$ cat src/rtl/store_queue_mp_if.sv
// D-cache store request channel between the store queue (master) and the cache (slave).
interface store_queue_mp_if #(
  parameter int DATA_BYTES = 4
);
  logic                    mem_req_valid;
  logic                    mem_req_ready;
  logic [31:0]             mem_req_addr;
  logic [8*DATA_BYTES-1:0] mem_req_data;
  logic [DATA_BYTES-1:0]   mem_req_mask;

  modport master (
    output mem_req_valid, mem_req_addr, mem_req_data, mem_req_mask,
    input  mem_req_ready
  );

  modport slave (
    input  mem_req_valid, mem_req_addr, mem_req_data, mem_req_mask,
    output mem_req_ready
  );
endinterface

$ cat src/rtl/store_queue_mp.sv
// Multi-port store queue: superscalar allocate/retire, in-order drain to the D-cache,
// per-load-port youngest-match byte forwarding and mispredict tail restore.
module store_queue_mp #(
  parameter  int SQ_DEPTH   = 8,
  parameter  int DISP_W     = 2,
  parameter  int RET_W      = 2,
  parameter  int LD_PORTS   = 2,
  parameter  int DATA_BYTES = 4,
  localparam int IDX        = $clog2(SQ_DEPTH),
  localparam int PTR        = IDX + 1,
  localparam int DC         = $clog2(DISP_W + 1),
  localparam int RC         = $clog2(RET_W + 1),
  localparam int W          = 8 * DATA_BYTES
) (
  input  logic                         clock,
  input  logic                         reset,
  input  logic [DC-1:0]                disp_count,
  output logic [DC-1:0]                sq_spots,
  output logic [PTR-1:0]               sq_tail,
  output logic                         full,
  output logic                         empty,
  input  logic                         res_valid,
  input  logic [IDX-1:0]               res_idx,
  input  logic [31:0]                  res_addr,
  input  logic [W-1:0]                 res_data,
  input  logic [DATA_BYTES-1:0]        res_mask,
  input  logic [RC-1:0]                ret_count,
  input  logic [LD_PORTS*PTR-1:0]      ld_tail,
  input  logic [LD_PORTS*32-1:0]       ld_addr,
  output logic [LD_PORTS*W-1:0]        ld_data,
  output logic [LD_PORTS*DATA_BYTES-1:0] ld_fwd_mask,
  output logic [LD_PORTS-1:0]          ld_stall,
  input  logic                         restore_valid,
  input  logic [PTR-1:0]               restore_tail,
  store_queue_mp_if.master             mem
);
  localparam int OFFB = $clog2(DATA_BYTES);

  logic [PTR-1:0]        tail_q, tail_d, ret_q, ret_d, head_q, head_d;
  logic [SQ_DEPTH-1:0]   resolved_q, resolved_d;
  logic [31:0]           addr_q [SQ_DEPTH];
  logic [W-1:0]          data_q [SQ_DEPTH];
  logic [DATA_BYTES-1:0] mask_q [SQ_DEPTH];

  logic [PTR-1:0] occ, free_cnt, res_span;
  logic [IDX-1:0] res_off;
  logic [DC-1:0]  alloc;
  logic           res_ok, drain;
  logic           ld_addr_unused;

  assign occ      = tail_q - head_q;
  assign free_cnt = PTR'(SQ_DEPTH) - occ;
  assign full     = (occ == PTR'(SQ_DEPTH));
  assign empty    = (occ == '0);
  assign sq_spots = (32'(free_cnt) < DISP_W) ? DC'(free_cnt) : DC'(DISP_W);
  assign sq_tail  = tail_q;
  assign alloc    = (disp_count < sq_spots) ? disp_count : sq_spots;

  // A resolve is live only inside [retire_ptr, tail); a same-cycle restore shrinks that range.
  assign res_off  = res_idx - ret_q[IDX-1:0];
  assign res_span = (restore_valid ? restore_tail : tail_q) - ret_q;
  assign res_ok   = res_valid && ({1'b0, res_off} < res_span);

  assign mem.mem_req_valid = (ret_q != head_q);
  assign mem.mem_req_addr  = addr_q[head_q[IDX-1:0]];
  assign mem.mem_req_data  = data_q[head_q[IDX-1:0]];
  assign mem.mem_req_mask  = mask_q[head_q[IDX-1:0]];
  assign drain             = mem.mem_req_valid && mem.mem_req_ready;

  always_comb begin
    resolved_d = resolved_q;
    ret_d      = ret_q + PTR'(ret_count);
    head_d     = head_q + PTR'(drain);
    tail_d     = tail_q;
    if (restore_valid) begin
      tail_d = restore_tail;
    end else begin
      tail_d = tail_q + PTR'(alloc);
      for (int k = 0; k < DISP_W; k++) begin
        if (k < int'(alloc)) resolved_d[tail_q[IDX-1:0] + IDX'(k)] = 1'b0;
      end
    end
    if (res_ok) resolved_d[res_idx] = 1'b1;
  end

  always_ff @(posedge clock) begin
    if (!reset) begin
      tail_q     <= '0;
      ret_q      <= '0;
      head_q     <= '0;
      resolved_q <= '0;
    end else begin
      tail_q     <= tail_d;
      ret_q      <= ret_d;
      head_q     <= head_d;
      resolved_q <= resolved_d;
    end
  end

  always_ff @(posedge clock) begin
    if (reset && res_ok) begin
      addr_q[res_idx] <= res_addr;
      data_q[res_idx] <= res_data;
      mask_q[res_idx] <= res_mask;
    end
  end

  assign ld_addr_unused = ^ld_addr;

  // Walk the window oldest to youngest so the youngest matching byte wins.
  for (genvar gi = 0; gi < LD_PORTS; gi++) begin : g_ld
    logic [PTR-1:0]        win;
    logic [IDX-1:0]        e;
    logic [W-1:0]          fdata;
    logic [DATA_BYTES-1:0] fmask;
    logic                  fstall;

    assign win = ld_tail[gi*PTR +: PTR] - head_q;

    always_comb begin
      fdata  = '0;
      fmask  = '0;
      fstall = 1'b0;
      e      = '0;
      for (int k = 0; k < SQ_DEPTH; k++) begin
        e = head_q[IDX-1:0] + IDX'(k);
        if (PTR'(k) < win) begin
          if (!resolved_q[e]) begin
            fstall = 1'b1;
          end else if (addr_q[e][31:OFFB] == ld_addr[gi*32+OFFB +: 32-OFFB]) begin
            for (int b = 0; b < DATA_BYTES; b++) begin
              if (mask_q[e][b]) begin
                fdata[8*b +: 8] = data_q[e][8*b +: 8];
                fmask[b]        = 1'b1;
              end
            end
          end
        end
      end
    end

    assign ld_data[gi*W +: W]                      = fdata;
    assign ld_fwd_mask[gi*DATA_BYTES +: DATA_BYTES] = fmask;
    assign ld_stall[gi]                            = fstall;
  end
endmodule

$ cat src/flat_wrapper.sv
// flat-port wrapper written by rule: the top's interface ports become plain ports
module store_queue_mp_flat 
#(
  parameter  int SQ_DEPTH   = 8,
  parameter  int DISP_W     = 2,
  parameter  int RET_W      = 2,
  parameter  int LD_PORTS   = 2,
  parameter  int DATA_BYTES = 4,
  localparam int IDX        = $clog2(SQ_DEPTH),
  localparam int PTR        = IDX + 1,
  localparam int DC         = $clog2(DISP_W + 1),
  localparam int RC         = $clog2(RET_W + 1),
  localparam int W          = 8 * DATA_BYTES
)
  (clock, reset, disp_count, sq_spots, sq_tail, full, empty, res_valid, res_idx, res_addr, res_data, res_mask, ret_count, ld_tail, ld_addr, ld_data, ld_fwd_mask, ld_stall, restore_valid, restore_tail, mem_mem_req_valid, mem_mem_req_addr, mem_mem_req_data, mem_mem_req_mask, mem_mem_req_ready);
  store_queue_mp_if #(.DATA_BYTES(DATA_BYTES)) mem_i ();
  input  logic clock;
  input  logic reset;
  input  logic [DC-1:0] disp_count;
  output logic [DC-1:0] sq_spots;
  output logic [PTR-1:0] sq_tail;
  output logic full;
  output logic empty;
  input  logic res_valid;
  input  logic [IDX-1:0] res_idx;
  input  logic [31:0] res_addr;
  input  logic [W-1:0] res_data;
  input  logic [DATA_BYTES-1:0] res_mask;
  input  logic [RC-1:0] ret_count;
  input  logic [LD_PORTS*PTR-1:0] ld_tail;
  input  logic [LD_PORTS*32-1:0] ld_addr;
  output logic [LD_PORTS*W-1:0] ld_data;
  output logic [LD_PORTS*DATA_BYTES-1:0] ld_fwd_mask;
  output logic [LD_PORTS-1:0] ld_stall;
  input  logic restore_valid;
  input  logic [PTR-1:0] restore_tail;
  output wire logic [$bits(mem_i.mem_req_valid)-1:0] mem_mem_req_valid;
  output wire logic [$bits(mem_i.mem_req_addr)-1:0] mem_mem_req_addr;
  output wire logic [$bits(mem_i.mem_req_data)-1:0] mem_mem_req_data;
  output wire logic [$bits(mem_i.mem_req_mask)-1:0] mem_mem_req_mask;
  input wire logic [$bits(mem_i.mem_req_ready)-1:0] mem_mem_req_ready;
  assign mem_mem_req_valid = mem_i.mem_req_valid;
  assign mem_mem_req_addr = mem_i.mem_req_addr;
  assign mem_mem_req_data = mem_i.mem_req_data;
  assign mem_mem_req_mask = mem_i.mem_req_mask;
  assign mem_i.mem_req_ready = mem_mem_req_ready;
  store_queue_mp #(.SQ_DEPTH(SQ_DEPTH), .DISP_W(DISP_W), .RET_W(RET_W), .LD_PORTS(LD_PORTS), .DATA_BYTES(DATA_BYTES)) u_core (.clock(clock), .reset(reset), .disp_count(disp_count), .sq_spots(sq_spots), .sq_tail(sq_tail), .full(full), .empty(empty), .res_valid(res_valid), .res_idx(res_idx), .res_addr(res_addr), .res_data(res_data), .res_mask(res_mask), .ret_count(ret_count), .ld_tail(ld_tail), .ld_addr(ld_addr), .ld_data(ld_data), .ld_fwd_mask(ld_fwd_mask), .ld_stall(ld_stall), .restore_valid(restore_valid), .restore_tail(restore_tail), .mem(mem_i));
endmodule
$ cat config.mk
export PLATFORM = asap7
export DESIGN_NAME = store_queue_mp_flat
export DESIGN_NICKNAME = d
export VERILOG_FILES = /design/src/rtl/store_queue_mp_if.sv /design/src/rtl/store_queue_mp.sv /design/src/flat_wrapper.sv
export SDC_FILE = /design/constraint.sdc
export NUM_CORES = 2
export LEC_CHECK = 0
export BUFFER_PORTS_ARGS = -buffer_cell BUFx4_ASAP7_75t_R
export CAP_MARGIN = 20
export CORE_MARGIN = 0.75
export CORE_UTILIZATION = 50
export CORNER = WC
export CTS_BUF_LIST = BUFx8_ASAP7_75t_R
export DETAILED_ROUTE_END_ITERATION = 16
export PLACE_DENSITY = 0.69
export RECOVER_POWER = 100
export SYNTH_ARGS = -nofsm -noshare
export SYNTH_HDL_FRONTEND = slang
export SYNTH_SLANG_ARGS = --single-unit
export TNS_END_PERCENT = 30
$ cat constraint.sdc
# times in ps, capacitances in fF
create_clock -name clock -period 2150 [get_ports clock]
set_input_delay 430 -clock clock [delete_from_list [all_inputs] [get_ports clock]]
set_output_delay 430 -clock clock [all_outputs]
set_load 2 [all_outputs]
After elaboration in Yosys (flattened, before gate mapping). Memories as Yosys holds them, arrays and structs flattened. A register that Yosys moved wholly into a read port is not among the register bits. Cells that the tools add are included.

Register bits: 20. RAM bits: 544. Input bits: 156. Output and inout port bits: 151. Logic and storage cells: 372. Memories kept: 3.

$add $sub $neg: 17. Magnitude comparators: 35. Eq/ne operators: 18. Muxes and demuxes: 283. Bitwise gates (word level): 5. Reduce and logical (&&, ||, !) cells: 7.

Memory list: u_core.addr_q (words 8, bits a word 32, read ports 8, clocked after Yosys merged registers in 1, wr ports 1, line store_queue_mp.sv:41) `logic [31:0] addr_q [SQ_DEPTH];`; u_core.data_q (words 8, bits a word 32, read ports 8, clocked after Yosys merged registers in 1, wr ports 1, line store_queue_mp.sv:42) `logic [W-1:0] data_q [SQ_DEPTH];`; u_core.mask_q (words 8, bits a word 4, read ports 8, clocked after Yosys merged registers in 1, wr ports 1, line store_queue_mp.sv:43) `logic [DATA_BYTES-1:0] mask_q [SQ_DEPTH];`.

Operator list (count): $mux W32 (48); $mux W8 (65); $eq A30 B30 Y1 (16); $mux W4 (50); $mux W1 (104); $lt A3 B4 Y1 const B (11); $lt A3 B4 Y1 const A (8); $bmux W1 S3 (8); $and A8 B8 Y8 (2); $lt A1 B4 Y1 const A (4); $lt A2 B4 Y1 const A (4); $not A8 Y8 (2); $sub A4 B4 Y4 (4); $add A3 B3 Y3 const B (4); $demux W1 S3 (3); $ge A3 B1 Y1 const B (3); $mux W3 (3); $add A4 B2 Y4 (2); $or A8 B8 Y8 (1); $add A3 B1 Y3 const B (2); $add A3 B2 Y3 const B (2); $logic_and A1 B1 Y1 (6); $add A4 B1 Y4 (1); $eq A4 B4 Y1 const B (1); 9 further kinds (11).

Depth between registers and ports, before layout.
Word-level depth: 32. Mapped depth: 29. Mapped depth without buffers: 16.

Least setup slack after synthesis. Ideal clock, no wire load.

Kind: register to output. Start point: register u_core.head_q[0]. End point: output port ld_data[23]. Arrival: 1402.3 ps. Required time: 1720.0 ps. Slack: 317.7 ps. Stages on the path, launching flop included: 30. Path buffers: 13. Cell sequence: DFFHQNx1 -> BUFx6f -> BUFx2 -> BUFx2 -> BUFx2 -> BUFx2 -> BUFx2 -> BUFx2 -> BUFx2 -> BUFx2 -> BUFx2 -> BUFx2 -> OR2x2 -> FAx1 -> FAx1 -> XNOR2x2 -> XOR2x2 -> AND2x2 -> OAI21x1 -> OA211x2 -> AND2x2 -> AND4x1 -> AND4x1 -> OA211x2 -> BUFx2 -> BUFx2 -> AO221x1 -> AO221x1 -> OA211x2 -> OA222x2.

Word-level cells in the longest chain between the ends: 32.

RTL lines: start, declared (line store_queue_mp.sv:39) `logic [PTR-1:0] tail_q, tail_d, ret_q, ret_d, head_q, head_d;`; start signal, assigned (line store_queue_mp.sv:90) `head_q <= '0;`; start signal, assigned (line store_queue_mp.sv:95) `head_q <= head_d;`; parallel branches: the longest is 31 deep, another holds $mem_v2 Z8 W32; $mux W32 * (line store_queue_mp.sv:127) `if (PTR'(k) < win) begin`; end, declared (line flat_wrapper.sv:32) `output logic [LD_PORTS*W-1:0] ld_data;`.

Mark *: on every way between the ends. The select of a mux whose other input is x is not followed.

Worst setup path in the final report.
Start point: register u_core.head_q[1]. End point: output port ld_data[57].

Same word-level chain as after synthesis.

==> summary.txt <==
Floorplanning
  • Die area: 1830 um2
  • Core area: 1700 um2
  • Die Height: 42.8 um
  • Io pins: 307
  • Starting Density: 0.504
  • Num rows: 152
  • Die width: 42.8 um

STA
  • Final hold violation count: 0
  • Period Utilization, post-route: 0.974
  • Final setup vio count: 0
  • Final Max Slew Viols: 1217
  • Crit path time final: 2093 ps
  • Slew @ Worst Pin: between 500 and 600 ps
  • Worst Skew: ~9.1 ps
  • Fmax: 478 MHz
  • Rel. slew slack: -0.715
  • Setup TNS: 0 ps
  • Unrepaired setup endpoints after global routing: false
  • WHS: 101 ps

Global route
  • Total GRT Usage: 0.189
  • Largest net degree at the start of global routing: 110
  • Number of global-route vias before repair: ~63000
  • Total gr overflow: 0
  • First-pass GRT wire length: between 40000 and 50000 um

Logic synthesis
  • Syn Inst Count: slightly below 8000
  • Post-synthesis register bit count: 564
  • YS warnings: 1
  • Syn nets: 7869
  • Count of cell types in the netlist: 49
  • Register area share after synthesis: 0.193
  • Synthesized area: ~850 um2
  • Fraction of registers with async set/reset: 0
  • Syn Area/Cell: 0.111 um2
  • Top_reg_cell synth: DFFHQNx1

Cells and area
  • Commonest non-fill, non-tap cell in the layout: AO21x1
  • Final Cell Area: 872 um2
  • ANT cells: 0
  • Most frequent cells in the layout: AO21x1 (1053), OA21x2 (650), NAND2x1 (632)
  • Area Growth Syn to Fin: 2.12%
  • Share of layout cells above drive strength 1: 0.373
  • Sequential Area: 165 um2
  • Post-layout util: 0.514
  • Layout Nets: 7673
  • Fillers: 9284
  • Multi-input logic area: 613 um2

Routing
  • DR WL M4: 5970 um
  • Avg WL per Cell: 3.83 um
  • DRT antenna net count: 0
  • WL final: ~30000 um
  • Drt drc: 0
  • M2 WL: between 9000 and 10000 um
  • Routed wl M3: ~13000 um
  • Routed vias/inst: 9.59
  • Drt first-iter violations: 2579
  • DRT Pass-1 Iters: 6
  • Via count: approximately 76000

Critical path
  • CP bufs+invs: 4
  • Delay-heaviest family, CP: simple AND/OR/NAND/NOR gates
  • Crit end category: output pin
  • Crit start category: flip-flop
  • CP required: ~1700 ps
  • CP arrival: 1663 ps
  • Cell Chain, Critical Path: BUFx5 > BUFx6f > NAND2x1 > OA211x2 > OR3x1 > AND2x2 > XNOR2x2 > OR4x1 > OR5x1 > OR4x1 > BUFx2 > NOR2x1 > NOR2x1 > AND3x1 > AO21x1 > OA222x2 > BUFx4
  • Slowest stage delay, CP: ~180 ps
  • CP max-delay cell: DFFHQNx3
  • Crit-path max FO: 109
  • CP startpoint: u_core.head_q[1]
  • WS Path Type: flip-flop to output pin
  • Worst R2R Start: u_core.head_q[0]

Outcome
  • Status: finished with violations
  • Violated checks: max-slew violations

Pwr
  • Lkg Pwr: 10.2 uW
  • Clock power share: 0.093
  • Internal power component: 1450 uW
  • Power Density: approximately 2800 nW/um2
  • Sw Pwr: 1010 uW
  • Peak VDD IR: 0.000885 V
  • Logic pwr share: 0.659
  • Flop pwr share: 0.248
  • Power consumption: 2460 uW
  • Switch share: 0.409

CTS
  • CTS sink cnt: 564
  • Post-CTS sizing: 0
  • Root Buffer: BUFx8
  • H-tree depth: 3
  • CTS Buffer Depth: 3
  • CTS tree: built
  • Worst-Skew Late Latency: 145 ps
  • Post-CTS Setup Bufs: 0
  • Clock slew at reported path FFs: 22 ps
  • Hold_buf cts: 0
  • CTS Buf Count: 79

Place
  • IO Port Bufs: 302
  • Dpl hpwl: 23000 um
  • Gpl congestion: between 0.8 and 0.9
  • Dpl cell area: 852 um2

Hold path
  • Hold path startpoint: u_core.mask_q[2][2]
  • Class of the worst hold path: flip-flop to flip-flop

Flow run
  • Max Cap Violations: 0
## cell families after synthesis
group	count (synthesis)	share of synthesized area
compound gates	3027	0.389
flops	564	0.193
fa+ha+maj	13	0.00294
xor+xnor	237	0.0445
buf+inv	1196	0.0896
simple gates	2665	0.281
## routing by layer
layer / GRT usage / share of wire / vias up
M3: 0.337 / 0.42 / 7446
M7: 0.000929 / 0.00082 / -
M2: 0.399 / 0.30 / 40317
M5: 0.0757 / 0.067 / 245
M4: 0.115 / 0.20 / 1406
M6: 0.0152 / 0.014 / 26
M1: - / - / 26816
## final timing paths
kind / endpoint / slack (ps) / cells after the start
max reg2reg: u_core.sq_tail[3] / 789 / 17
max: ld_data[57] / 57 / 17
min reg2reg: u_core.mask_q[2][2] / 101 / 2
min: u_core.mask_q[2][2] / 101 / 2
## through the flow
stage	setup slack, ps	cells
CTS	124	7952
global route	30.2	7952
floorplan	318	7702
detailed placement	271	7806
finish	56.9	7952
global placement	283	7806
## worst min-delay path: stages, from the launching register on
cell,delay (ps)
DFFHQNx1,71
INVx1,17
AO21x1,32
## power groups by stage
stage / Clock, uW / Combinational (uW) / Sequential [uW]
3_5_place_dp: 0 / 1580 / 618
2_1_floorplan: 0 / 1360 / 601
6_report: 230 / 1620 / 611
5_1_grt: 241 / 1660 / 620
4_1_cts: 230 / 1580 / 610
3_3_place_gp: 0 / 1560 / 617
## synthesized netlist by cell type, types with 161 or more instances
cell type	n	share of area
AO21x1	1053	0.11
OA21x2	650	0.078
NAND2x1	632	0.065
NOR2x1	611	0.063
DFFHQNx1	564	0.19
BUFx2	563	0.048
INVx1	514	0.026
OA211x2	481	0.066
AND2x2	479	0.049
OR3x1	311	0.032
OR2x2	304	0.031
XNOR2x2	217	0.041
AOI21x1	170	0.023
OAI21x1	161	0.022
## final cells by class
cell class | count | share of cell area
clock buffer | 99 | 0.0199
inverter | 516 | 0.0262
multi-input combinational | 5942 | 0.703
tap | 381 | 0.0127
clock inverter | 47 | 0.00401
timing repair buffer | 403 | 0.0456
sequential | 564 | 0.189
## registers in the layout, indices dropped and copies added, names as in the netlist
name and cells:
u_core.addr_q 256, u_core.data_q 256, u_core.head_q 4, u_core.mask_q 32, u_core.resolved_q 8, u_core.ret_q 4, u_core.sq_tail 4
No activity file was read; power rests on OpenSTA's default activity.
